==> config.mk <==
export PLATFORM = asap7
export DESIGN_NAME = pipe_stage_reg
export DESIGN_NICKNAME = d
export VERILOG_FILES = /design/src/rtl/pipe_stage_reg_pkg.sv /design/src/rtl/pipe_stage_reg_sat_counter.sv /design/src/rtl/pipe_stage_reg.sv
export SDC_FILE = /design/constraint.sdc
export NUM_CORES = 1
export LEC_CHECK = 0
export ABC_AREA = 0
export ABC_CLOCK_PERIOD_IN_PS = 830
export BUFFER_PORTS_ARGS = -buffer_cell BUFx2_ASAP7_75t_R
export CAP_MARGIN = 25
export CORE_UTILIZATION = 55
export CORNER = TC
export CTS_CLUSTER_DIAMETER = 50
export DETAILED_ROUTE_END_ITERATION = 6
export GPL_TIMING_DRIVEN = 0
export PLACE_DENSITY = 0.92
export SYNTH_ARGS = -nofsm -noshare
export SYNTH_HDL_FRONTEND = slang
export SYNTH_SLANG_ARGS = --single-unit
==> constraint.sdc <==
# times in ps, capacitances in fF
create_clock -name clk -period 830 [get_ports clk]
set_input_delay 166 -clock clk [delete_from_list [all_inputs] [get_ports clk]]
set_output_delay 166 -clock clk [all_outputs]
set_load 2 [all_outputs]
==> src/rtl/pipe_stage_reg_pkg.sv <==
// Shared constants and types for the inter-stage pipeline registers of the
// 5-stage MIPS core. Every stage boundary imports this package.
package pipe_stage_reg_pkg;

    // Architectural register address width (rs/rt/rd fields).
    localparam int REG_ADDR_W = 5;

    // Width of the program counter.
    localparam int PC_W = 32;

    // Default reset/bubble PC: the MARS-style text segment base.
    localparam logic [PC_W-1:0] PC_RESET_DEFAULT = 32'h0000_3000;

    // Default width of the Tnew forwarding field.
    localparam int TNEW_W_DEFAULT = 2;

    // A nop payload is all-zero; downstream decoders treat it as "do nothing".
    localparam logic NOP_PAYLOAD_BIT = 1'b0;

    // What the stage register does at the next edge (reset is handled
    // separately because it is sampled directly in the flop process).
    typedef enum logic [1:0] {
        ACT_LOAD  = 2'd0,
        ACT_HOLD  = 2'd1,
        ACT_FLUSH = 2'd2
    } stage_action_e;

    // Flush beats stall, stall beats load.
    function automatic stage_action_e decode_action(input logic flush, input logic en);
        if (flush) begin
            return ACT_FLUSH;
        end else if (!en) begin
            return ACT_HOLD;
        end
        return ACT_LOAD;
    endfunction

endpackage

==> src/rtl/pipe_stage_reg_sat_counter.sv <==
// Saturating up-counter used for per-stage stall/flush performance counts.
module sat_counter #(
    parameter int W = 16
) (
    input  logic         clk,
    input  logic         reset,
    input  logic         clr,
    input  logic         inc,
    output logic [W-1:0] q
);

    logic [W-1:0] cnt_q;
    logic [W-1:0] cnt_d;

    // Clear wins over increment; increment sticks at all-ones instead of wrapping.
    always_comb begin
        cnt_d = cnt_q;
        if (clr) begin
            cnt_d = '0;
        end else if (inc && (cnt_q != '1)) begin
            cnt_d = cnt_q + W'(1);
        end
    end

    // Counter register with synchronous reset overriding clear.
    always_ff @(posedge clk) begin
        if (reset) begin
            cnt_q <= '0;
        end else begin
            cnt_q <= cnt_d;
        end
    end

    assign q = cnt_q;

endmodule

==> src/rtl/pipe_stage_reg.sv <==
// Generic pipeline boundary register (F/D, D/E, E/M, M/W) with stall, flush
// bubbles, valid bit, Tnew countdown and stall/flush performance counters.
module pipe_stage_reg
    import pipe_stage_reg_pkg::*;
#(
    parameter int              DATA_W   = 64,
    parameter int              TNEW_W   = TNEW_W_DEFAULT,
    parameter bit              TNEW_DEC = 1'b1,
    parameter logic [PC_W-1:0] PC_RESET = PC_RESET_DEFAULT,
    parameter bit              KEEP_PC  = 1'b0,
    parameter int              CNT_W    = 16
) (
    input  logic                  clk,
    input  logic                  reset,
    input  logic                  en,
    input  logic                  flush,
    input  logic                  cnt_clr,
    input  logic                  in_valid,
    input  logic [PC_W-1:0]       in_pc,
    input  logic                  in_bd,
    input  logic [REG_ADDR_W-1:0] in_a1,
    input  logic [REG_ADDR_W-1:0] in_a2,
    input  logic [REG_ADDR_W-1:0] in_wr,
    input  logic [TNEW_W-1:0]     in_tnew,
    input  logic [DATA_W-1:0]     in_payload,
    output logic                  out_valid,
    output logic [PC_W-1:0]       out_pc,
    output logic                  out_bd,
    output logic [REG_ADDR_W-1:0] out_a1,
    output logic [REG_ADDR_W-1:0] out_a2,
    output logic [REG_ADDR_W-1:0] out_wr,
    output logic [TNEW_W-1:0]     out_tnew,
    output logic [DATA_W-1:0]     out_payload,
    output logic [CNT_W-1:0]      stall_cnt,
    output logic [CNT_W-1:0]      flush_cnt
);

    stage_action_e action;

    logic                  valid_q,   valid_d;
    logic [PC_W-1:0]       pc_q,      pc_d;
    logic                  bd_q,      bd_d;
    logic [REG_ADDR_W-1:0] a1_q,      a1_d;
    logic [REG_ADDR_W-1:0] a2_q,      a2_d;
    logic [REG_ADDR_W-1:0] wr_q,      wr_d;
    logic [TNEW_W-1:0]     tnew_q,    tnew_d;
    logic [DATA_W-1:0]     payload_q, payload_d;
    logic [TNEW_W-1:0]     tnew_loaded;

    assign action = decode_action(flush, en);

    // Tnew entering this stage is one cycle closer to ready, bottoming out at 0.
    always_comb begin
        tnew_loaded = in_tnew;
        if (TNEW_DEC && (in_tnew != '0)) begin
            tnew_loaded = in_tnew - TNEW_W'(1);
        end
    end

    // Next stage contents: bubble on flush, keep on stall, copy upstream on load.
    always_comb begin
        valid_d   = valid_q;
        pc_d      = pc_q;
        bd_d      = bd_q;
        a1_d      = a1_q;
        a2_d      = a2_q;
        wr_d      = wr_q;
        tnew_d    = tnew_q;
        payload_d = payload_q;
        unique case (action)
            ACT_FLUSH: begin
                valid_d   = 1'b0;
                pc_d      = KEEP_PC ? in_pc : PC_RESET;
                bd_d      = KEEP_PC ? in_bd : 1'b0;
                a1_d      = '0;
                a2_d      = '0;
                wr_d      = '0;
                tnew_d    = '0;
                payload_d = {DATA_W{NOP_PAYLOAD_BIT}};
            end
            ACT_LOAD: begin
                valid_d   = in_valid;
                pc_d      = in_pc;
                bd_d      = in_bd;
                a1_d      = in_a1;
                a2_d      = in_a2;
                wr_d      = in_wr;
                tnew_d    = tnew_loaded;
                payload_d = in_payload;
            end
            default: begin
            end
        endcase
    end

    // Stage register; reset overrides any flush/stall in the same cycle.
    always_ff @(posedge clk) begin
        if (reset) begin
            valid_q   <= 1'b0;
            pc_q      <= PC_RESET;
            bd_q      <= 1'b0;
            a1_q      <= '0;
            a2_q      <= '0;
            wr_q      <= '0;
            tnew_q    <= '0;
            payload_q <= '0;
        end else begin
            valid_q   <= valid_d;
            pc_q      <= pc_d;
            bd_q      <= bd_d;
            a1_q      <= a1_d;
            a2_q      <= a2_d;
            wr_q      <= wr_d;
            tnew_q    <= tnew_d;
            payload_q <= payload_d;
        end
    end

    assign out_valid   = valid_q;
    assign out_pc      = pc_q;
    assign out_bd      = bd_q;
    assign out_a1      = a1_q;
    assign out_a2      = a2_q;
    assign out_wr      = wr_q;
    assign out_tnew    = tnew_q;
    assign out_payload = payload_q;

    // A stall cycle is one where the stage is held and not being flushed.
    sat_counter #(.W(CNT_W)) u_stall_cnt (
        .clk   (clk),
        .reset (reset),
        .clr   (cnt_clr),
        .inc   (~en & ~flush),
        .q     (stall_cnt)
    );

    sat_counter #(.W(CNT_W)) u_flush_cnt (
        .clk   (clk),
        .reset (reset),
        .clr   (cnt_clr),
        .inc   (flush),
        .q     (flush_cnt)
    );

endmodule

# Yosys cells after proc, flatten, opt, wreduce, memory -nomap -nowiden
# Index checks and enable logic that the tools add are counted.
[classes]
addsub = 3
n_eq_ne = 3
muxes = 14
n_bitwise = 3
n_reduce_logical = 6
[op_table]
columns = ["cell", "count"]
rows = [
  ["64-bit one-hot mux with 2 select lines", 1],
  ["32-bit one-hot mux with 2 select lines", 1],
  ["16-bit by 1-bit adder with 16-bit output (second input constant)", 2],
  ["16-bit != test (second input constant)", 2],
  ["5-bit one-hot mux with 2 select lines", 3],
  ["2-bit two-way mux", 4],
  ["1-bit one-hot mux with 2 select lines", 2],
  ["2-bit one-hot mux with 2 select lines", 1],
  ["2-bit nonzero test", 2],
  ["2-bit == test (second input constant)", 1],
  ["1-bit logical AND", 2],
  ["2-bit logical NOT", 1],
  ["1-bit two-way mux", 2],
  ["1-bit inverter", 2],
  ["2-bit OR reduction", 1],
  ["2-bit by 1-bit subtractor with 2-bit output (second input constant)", 1],
  ["1-bit AND", 1],
]
[word_totals]
ff_bits = 147
in_bits = 120
output_inout_bits = 147
wordCells = 39

# Longest topological paths before layout
# Gate-level depths: netlist (run 1).
[depth]
ltp_word = 5
mapped_depth = 6
mapped_depth_nobuf = 4

# Hierarchy
# From an unflattened synthesis (run 1), not the netlist that was laid out.
[unflattened]
hier_cells = 816
hier_area_um2 = 97.511
[modules_own_cells]
columns = ["module", "instances", "cells_per_inst", "area_each_um2", "seq_area_each_um2"]
rows = [
  ["pipe_stage_reg", 1, 616, 72.113, 33.534],
  ["sat_counter", 2, 100, 12.699, 4.666],
]

# Least setup slack after synthesis (run 1)
# No wires, ideal clock.
[synth_path]
path_kind = "in2reg"
from = "input flush"
to = "register u_stall_cnt.cnt_q[15], in the netlist u_stall_cnt.q[15]"
setup_ps = 21.5
arrival_ps = 328.8
t_required_ps = 808.5
setup_slack_ps = 479.7
path_stages = 5
n_path_buf = 1
cell_sequence = "BUFx2 -> OR3x1 -> OR2x4 -> OR4x1 -> AOI21x1"
[synth_between]
elab_chain_cells = 3
[synth_rtl]
columns = ["element", "line", "rtl"]
rows = [
  ["start: declaration", "pipe_stage_reg.sv:16", "input logic flush,"],
  ["1-bit inverter", "pipe_stage_reg.sv:133", ".inc (~en & ~flush),"],
  ["1-bit AND", "pipe_stage_reg.sv:133", ""],
  ["1-bit logical AND", "pipe_stage_reg_sat_counter.sv:20", "end else if (inc && (cnt_q != '1)) begin"],
  ["end signal: assignment", "pipe_stage_reg_sat_counter.sv:30", "cnt_q <= cnt_d;"],
  ["end: declaration", "pipe_stage_reg_sat_counter.sv:12", "logic [W-1:0] cnt_q;"],
]
# Every way passes these cells.
# A chain may end at the register's enable or synchronous reset.

# Final worst setup path (run 1)
[layout_path]
from = "register u_flush_cnt.cnt_q[12], in the netlist u_flush_cnt.q[12]"
to = "output flush_cnt[12]"
[layout_rtl]
columns = ["element", "line", "rtl"]
rows = [
  ["start: declaration", "pipe_stage_reg_sat_counter.sv:12", ""],
  ["start signal: assignment", "pipe_stage_reg_sat_counter.sv:30", ""],
  ["end: declaration", "pipe_stage_reg.sv:35", "output logic [CNT_W-1:0] flush_cnt"],
]
# No word-level cell between the ends.

==> results of run 1 <==
-- area by class of cell --
cell class	instances	area share (%)
Sequential cell	147	34.8
Multi-Input combinational cell	368	30.6
Timing Repair Buffer	265	15.7
Inverter	265	9.41
Clock buffer	23	3.85
Buffer	45	2.78
Tap cell	96	2.27
Clock inverter	9	0.615
-- synthesized netlist by cell type, drive strengths merged --
master and n:
AOI211 4, OR5 5, AND4 2, AND5 2
AO32 1, OA211 123, OR4 15, AO31 1
NAND2 120, AOI21 8, AO21 11, OR3 13
INV 265, NOR2 17, OA221 1, OR2 9
AND2 4, OA21 12, BUF 45, AND3 13
OAI21 3, NOR3 4, DFFHQN 147
-- registers in the layout, indices dropped and copies added, names as in the netlist --
| name | count |
|---|---|
| out_a1 | 5 |
| out_a2 | 5 |
| out_bd | 1 |
| out_payload | 64 |
| out_pc | 32 |
| out_tnew | 2 |
| out_valid | 1 |
| out_wr | 5 |
| u_flush_cnt.q | 16 |
| u_stall_cnt.q | 16 |
-- power groups by stage --
stage	Clock [mW]	Combinational [mW]	Sequential, mW
after CTS	0.211	0.0585	0.221
after detailed placement	0	0.0582	0.227
final	0.210	0.0583	0.221
after global placement	0	0.0576	0.227
after global routing	0.217	0.0613	0.220
after floorplan	0	0.0360	0.227
-- stage by stage --
| stage | util (%) | hold WS (ps) | setup slack (ps) |
|---|---|---|---|
| final | 72.5 | 57.7 | 460 |
| after detailed placement | 69.3 | 56.9 | 443 |
| after global placement | 69.3 | 56.6 | 444 |
| after CTS | 72.5 | 56.9 | 458 |
| after floorplan | - | 54.6 | 480 |
| after global routing | 72.5 | 59.2 | 452 |
-- worst register-to-register path, stage delays in order (launching register included) --
cell and delay (ps):
DFFHQNx1 69, OR4x1 47, BUFx6f 23, OR5x1 57, BUFx6f 29, AND3x2 25
OA221x2 31
-- path summary, 6_finish.rpt --
path / end / slack, ps / startpoint
min reg2reg: u_flush_cnt.q[15] / 58 / u_flush_cnt.q[15]
max: flush_cnt[12] / 460 / u_flush_cnt.q[12]
min: u_flush_cnt.q[15] / 58 / u_flush_cnt.q[15]
max reg2reg: u_stall_cnt.q[7] / 542 / u_stall_cnt.q[1]
-- metal layers --
metal	global-route usage, %	vias to the layer above	part of all wire [%]	routed length, um
M7	0	-	0	0
M4	5.28	156	15	355
M3	22.8	595	45	1030
M2	25.7	3841	34	773
M6	0	0	0	0
M5	5.21	2	6.3	145
M1	-	3125	-	-
-- cell families (layout without fill, tap and decap cells) --
group	count (synthesis)	count (layout)	synth area share [%]
and+or+nand+nor	204	204	19.5
DFF	147	147	44.8
buffers and inverters	310	607	15.7
AOI/OAI and AO/OA	164	164	20.0
==> results.toml, run 1 <==
[status]
outcome = "complete, no violations"

[clock_network]
cts_root_buffer = "BUFx4"
cts_tree = "done"
h-tree-depth = 4
holdBufCountCts = 0
clk_pin_slew_ps = 15
postCtsSetupBuffers = 0
numCtsBuffers = 17
ctsResizeCount = 0
cts_buffer_depth = 2
insertion_delay_ps = 84
clock-sinks = 147

[logic_synthesis]
ys_ff_latch = 147
synth_area_um2 = 95.7
syn_inst = 825
synth_nets = 945
synth_area_leaders = "DFFHQNx1, OA211x2, INVx1"
synth_top_area_share_pct = 44.8
ys_seq_area_share_pct = 44.8
synth_cell_types = 29
synth_area_leader_cell = "DFFHQNx1"
syn-mean-instance-area_um2 = 0.116
ys_warn_count = 1

[worst_setup_path]
endpoint_kind = "output port"
start_kind = "register"
r2r_cells = 6
critPathTopFamily = "flip-flops"
path_cells = "INVx1, BUFx2"
crit_path_max_incr_delay_ps = 70
critPathArrivalTime_ps = 204
cp_max_fo = 6
critPathRequiredTime_ps = 664
cp_num_cells = 2
cpMaxStageDelayCell = "DFFHQNx1"
crit_buf_inv = 2
worst-setup-path-type = "register to output port"

[final_layout]
syn_to_final_growth_pct = 28.9
drive_above_1_share_pct = 44.4
final_area_um2 = 123
fillerInstances = 836
multi_input_area_um2 = 37.8
antenna_cells = 0
stdcell_count = 1218
final_common_cell = "BUFx2"
final_nets = 1229
ff_latch_area_um2 = 42.9
final_cell_mix = "BUFx2, INVx1, DFFHQNx1, OA211x2, NAND2x1"

[floorplanning]
die-area_um2 = 231
fp.dieW_um = 15.2
ioPinCount = 267
row_count = 48
initial_utilization_pct = 56.3
core_um2 = 170
die_h_um = 15.2

[hold_path]
whs_path_depth = 1
hold_path.class = "register to register"

[sta]
tns_ps = 0
fin_skew_ps = 5.08
final_max_slew_viol_count = 0
worst_pin_slew_ps = 64.3
setup-violations-final = 0
maxSlewHeadroom_pct = 79.9
hold_violations = 0
timing.final.crit_share_pct = 44.6
timing.fmax_mhz = 2700
grt_setup_unrepaired = "false"
final.min_clock_period_ps = 370

[placed_design]
hpwl_um = 1790
place.gp.congestion = 0.582
place_area_um2 = 118
place_inst = 1186
port_buffers = 265

[power_and_ir_drop]
p_leak_nw = 114
power_mw = 0.488
ir_drop_uv = 1510
power_frac_seq_pct = 45.1
combPwrFrac_pct = 11.9
internal_power_mw = 0.369
power.density_nw_per_um2 = 3960
switching_share_pct = 24.4
p_clk_share_pct = 42.9
p_sw_mw = 0.119

[detailed_routing]
ant_nets = 0
num_vias = 7719
wl_per_cell_um = 1.89
routed_via_density = 6.34
routed_wl_um = 2300
drc_errors = 0
first_pass_iters = 3
drt-initial-drc-count = 137

[global_routing]
grt_max_degree = 17
grt_pass1_wl_um = 3540
gr-total-overflow = 0
grt_use_total_pct = 12.0
grt_pass1_vias = 7407

[run]
cap_violations = 0
(Power assumes the default switching activity.)
==> run 2: changes to the inputs <==
--- a/config.mk
+++ b/config.mk
@@ -6,15 +6,15 @@
 export NUM_CORES = 1
 export LEC_CHECK = 0
 export ABC_AREA = 0
-export ABC_CLOCK_PERIOD_IN_PS = 830
+export ABC_CLOCK_PERIOD_IN_PS = 300
 export BUFFER_PORTS_ARGS = -buffer_cell BUFx2_ASAP7_75t_R
 export CAP_MARGIN = 25
-export CORE_UTILIZATION = 55
+export CORE_UTILIZATION = 46
 export CORNER = TC
 export CTS_CLUSTER_DIAMETER = 50
 export DETAILED_ROUTE_END_ITERATION = 6
 export GPL_TIMING_DRIVEN = 0
-export PLACE_DENSITY = 0.92
+export PLACE_DENSITY = 0.83
 export SYNTH_ARGS = -nofsm -noshare
 export SYNTH_HDL_FRONTEND = slang
 export SYNTH_SLANG_ARGS = --single-unit
==> constraint.sdc (replaced) <==
# times in ps, capacitances in fF
create_clock -name clk -period 300 [get_ports clk]
set_input_delay 60 -clock clk [delete_from_list [all_inputs] [get_ports clk]]
set_output_delay 60 -clock clk [all_outputs]
set_load 2 [all_outputs]
==> results.toml, run 2 (same netlist as run 1, synthesis figures left out) <==
[worst_setup_path]
r2r_start = "u_stall_cnt.q[1]"
start_kind = "register"
worst-setup-path-type = "register to register"
crit_path_start = "u_stall_cnt.q[1]"
endpoint_kind = "register"
critPathArrivalTime_ps = 366
cp_max_fo = 10
critPathRequiredTime_ps = 377

[run]
cap_violations = 0

[placed_design]
place_ws_ps = 14.5
place.gp.congestion = 0.550
hpwl_um = 1790
port_buffers = 265

[detailed_routing]
m2_length_um = 862
num_vias = 7663
drt-initial-drc-count = 157
routed_wl_um = 2290
ant_nets = 0
m4_length_um = 313
wl_per_cell_um = 1.87
first_pass_iters = 3
drc_errors = 0
wl_m3_um = 992
routed_via_density = 6.24

[final_layout]
syn_to_final_growth_pct = 29.7
ff_latch_area_um2 = 42.9
fillerInstances = 1046
final_nets = 1229
antenna_cells = 0
final_common_cell = "BUFx2"
drive_above_1_share_pct = 44.4
multi_input_area_um2 = 37.8
final_cell_mix = "BUFx2, INVx1, DFFHQNx1, OA211x2, NAND2x1"
largest_reg_flops = 64

[clock_network]
ctsResizeCount = 0
numCtsBuffers = 17
clock-sinks = 147
insertion_delay_ps = 84
h-tree-depth = 4
postCtsSetupBuffers = 0
cts_root_buffer = "BUFx4"
cts_tree = "done"
cts_buffer_depth = 2
holdBufCountCts = 0
clk_pin_slew_ps = 16

[power_and_ir_drop]
power.density_nw_per_um2 = 11300
p_leak_nw = 115
ir_drop_uv = 5590

[floorplanning]
core_um2 = 206
initial_utilization_pct = 46.6
die_h_um = 16.4
die-area_um2 = 270
ioPinCount = 267
fp.dieW_um = 16.4
row_count = 53

[sta]
worst_pin_slew_ps = 70.3
timing.final.crit_share_pct = 96.5
final.min_clock_period_ps = 289
maxSlewHeadroom_pct = 78.0
timing.fmax_mhz = 3460
hold_violations = 0
setup-violations-final = 0
setup_slack_ps = 10.6
fin_skew_ps = 6.28
grt_setup_unrepaired = "false"
final_max_slew_viol_count = 0
tns_ps = 0

[global_routing]
grt_pass1_vias = 7305
grt_pass1_wl_um = 3520
grt_use_total_pct = 10.2
grt_max_degree = 17
gr-total-overflow = 0

[status]
outcome = "complete, no violations"

[hold_path]
hp-start = "in_tnew[1]"
hold_path.class = "input port to register"
## run 2: cell types whose count changed in the layout (fill, tap and decap cells not counted)
| cell | previous run | this run |
|---|---|---|
| BUFx10 | 17 | 16 |
| BUFx2 | 309 | 312 |
| INVx3 | 6 | 3 |
| INVx5 | 2 | 3 |
| BUFx24 | 2 | 4 |
| BUFx4f | 2 | 0 |
## run 2: where the power goes
part | internal [mW] | total [mW] | switching, mW
Sequential | 0.604 | 0.610 | 0.00588
Clock | 0.390 | 0.630 | 0.240
Combinational | 0.0753 | 0.161 | 0.0854
Total | 1.07 | 1.40 | 0.331
## run 2: worst max-delay path, stage by stage (launching register included)
cell      delay (ps)
DFFHQNx1          68
OR4x1             47
BUFx6f            23
OR5x1             57
BUFx6f            28
AND3x2            25
OA221x2           31
## run 2: final timing paths
kind / to / slack [ps] / cells after the start
max: u_stall_cnt.q[7] / 11 / 6
max reg2reg: u_stall_cnt.q[7] / 11 / 6
min: out_tnew[1] / 15 / 3
min reg2reg: u_stall_cnt.q[15] / 57 / 1
## run 2: routing by layer
metal  vias to the layer above  part of all wire, %  global-route usage [%]
M7                           -                    0                       0
M6                           0                    0                       0
M5                           0                  5.5                    3.40
M4                         136                   14                    4.11
M3                         516                   43                    19.0
M2                        3886                   38                    23.6
M1                        3125                    -                       -
## run 2: layout make-up
cell class	instances	area share [%]
timing repair buffer	265	15.6
sequential	147	34.5
clock inverter	7	0.517
multi-input combinational	368	30.4
buffer	45	2.76
inverter	265	9.35
tap	106	2.49
clock buffer	25	4.36
## run 2: metrics by stage
step / utilization [%] / hold WS, ps / area (um2) / instances / power, mW
finish: 60.4 / 15.4 / 124 / 1228 / 1.40
global route: 60.4 / 11.0 / 124 / 1228 / 1.43
CTS: 60.4 / 13.5 / 124 / 1228 / 1.41
detailed placement: 57.5 / 57.2 / 118 / 1196 / 0.789
global placement: 57.5 / 56.9 / 118 / 1196 / 0.788
floorplan: - / 54.6 / 95.7 / 825 / 0.727
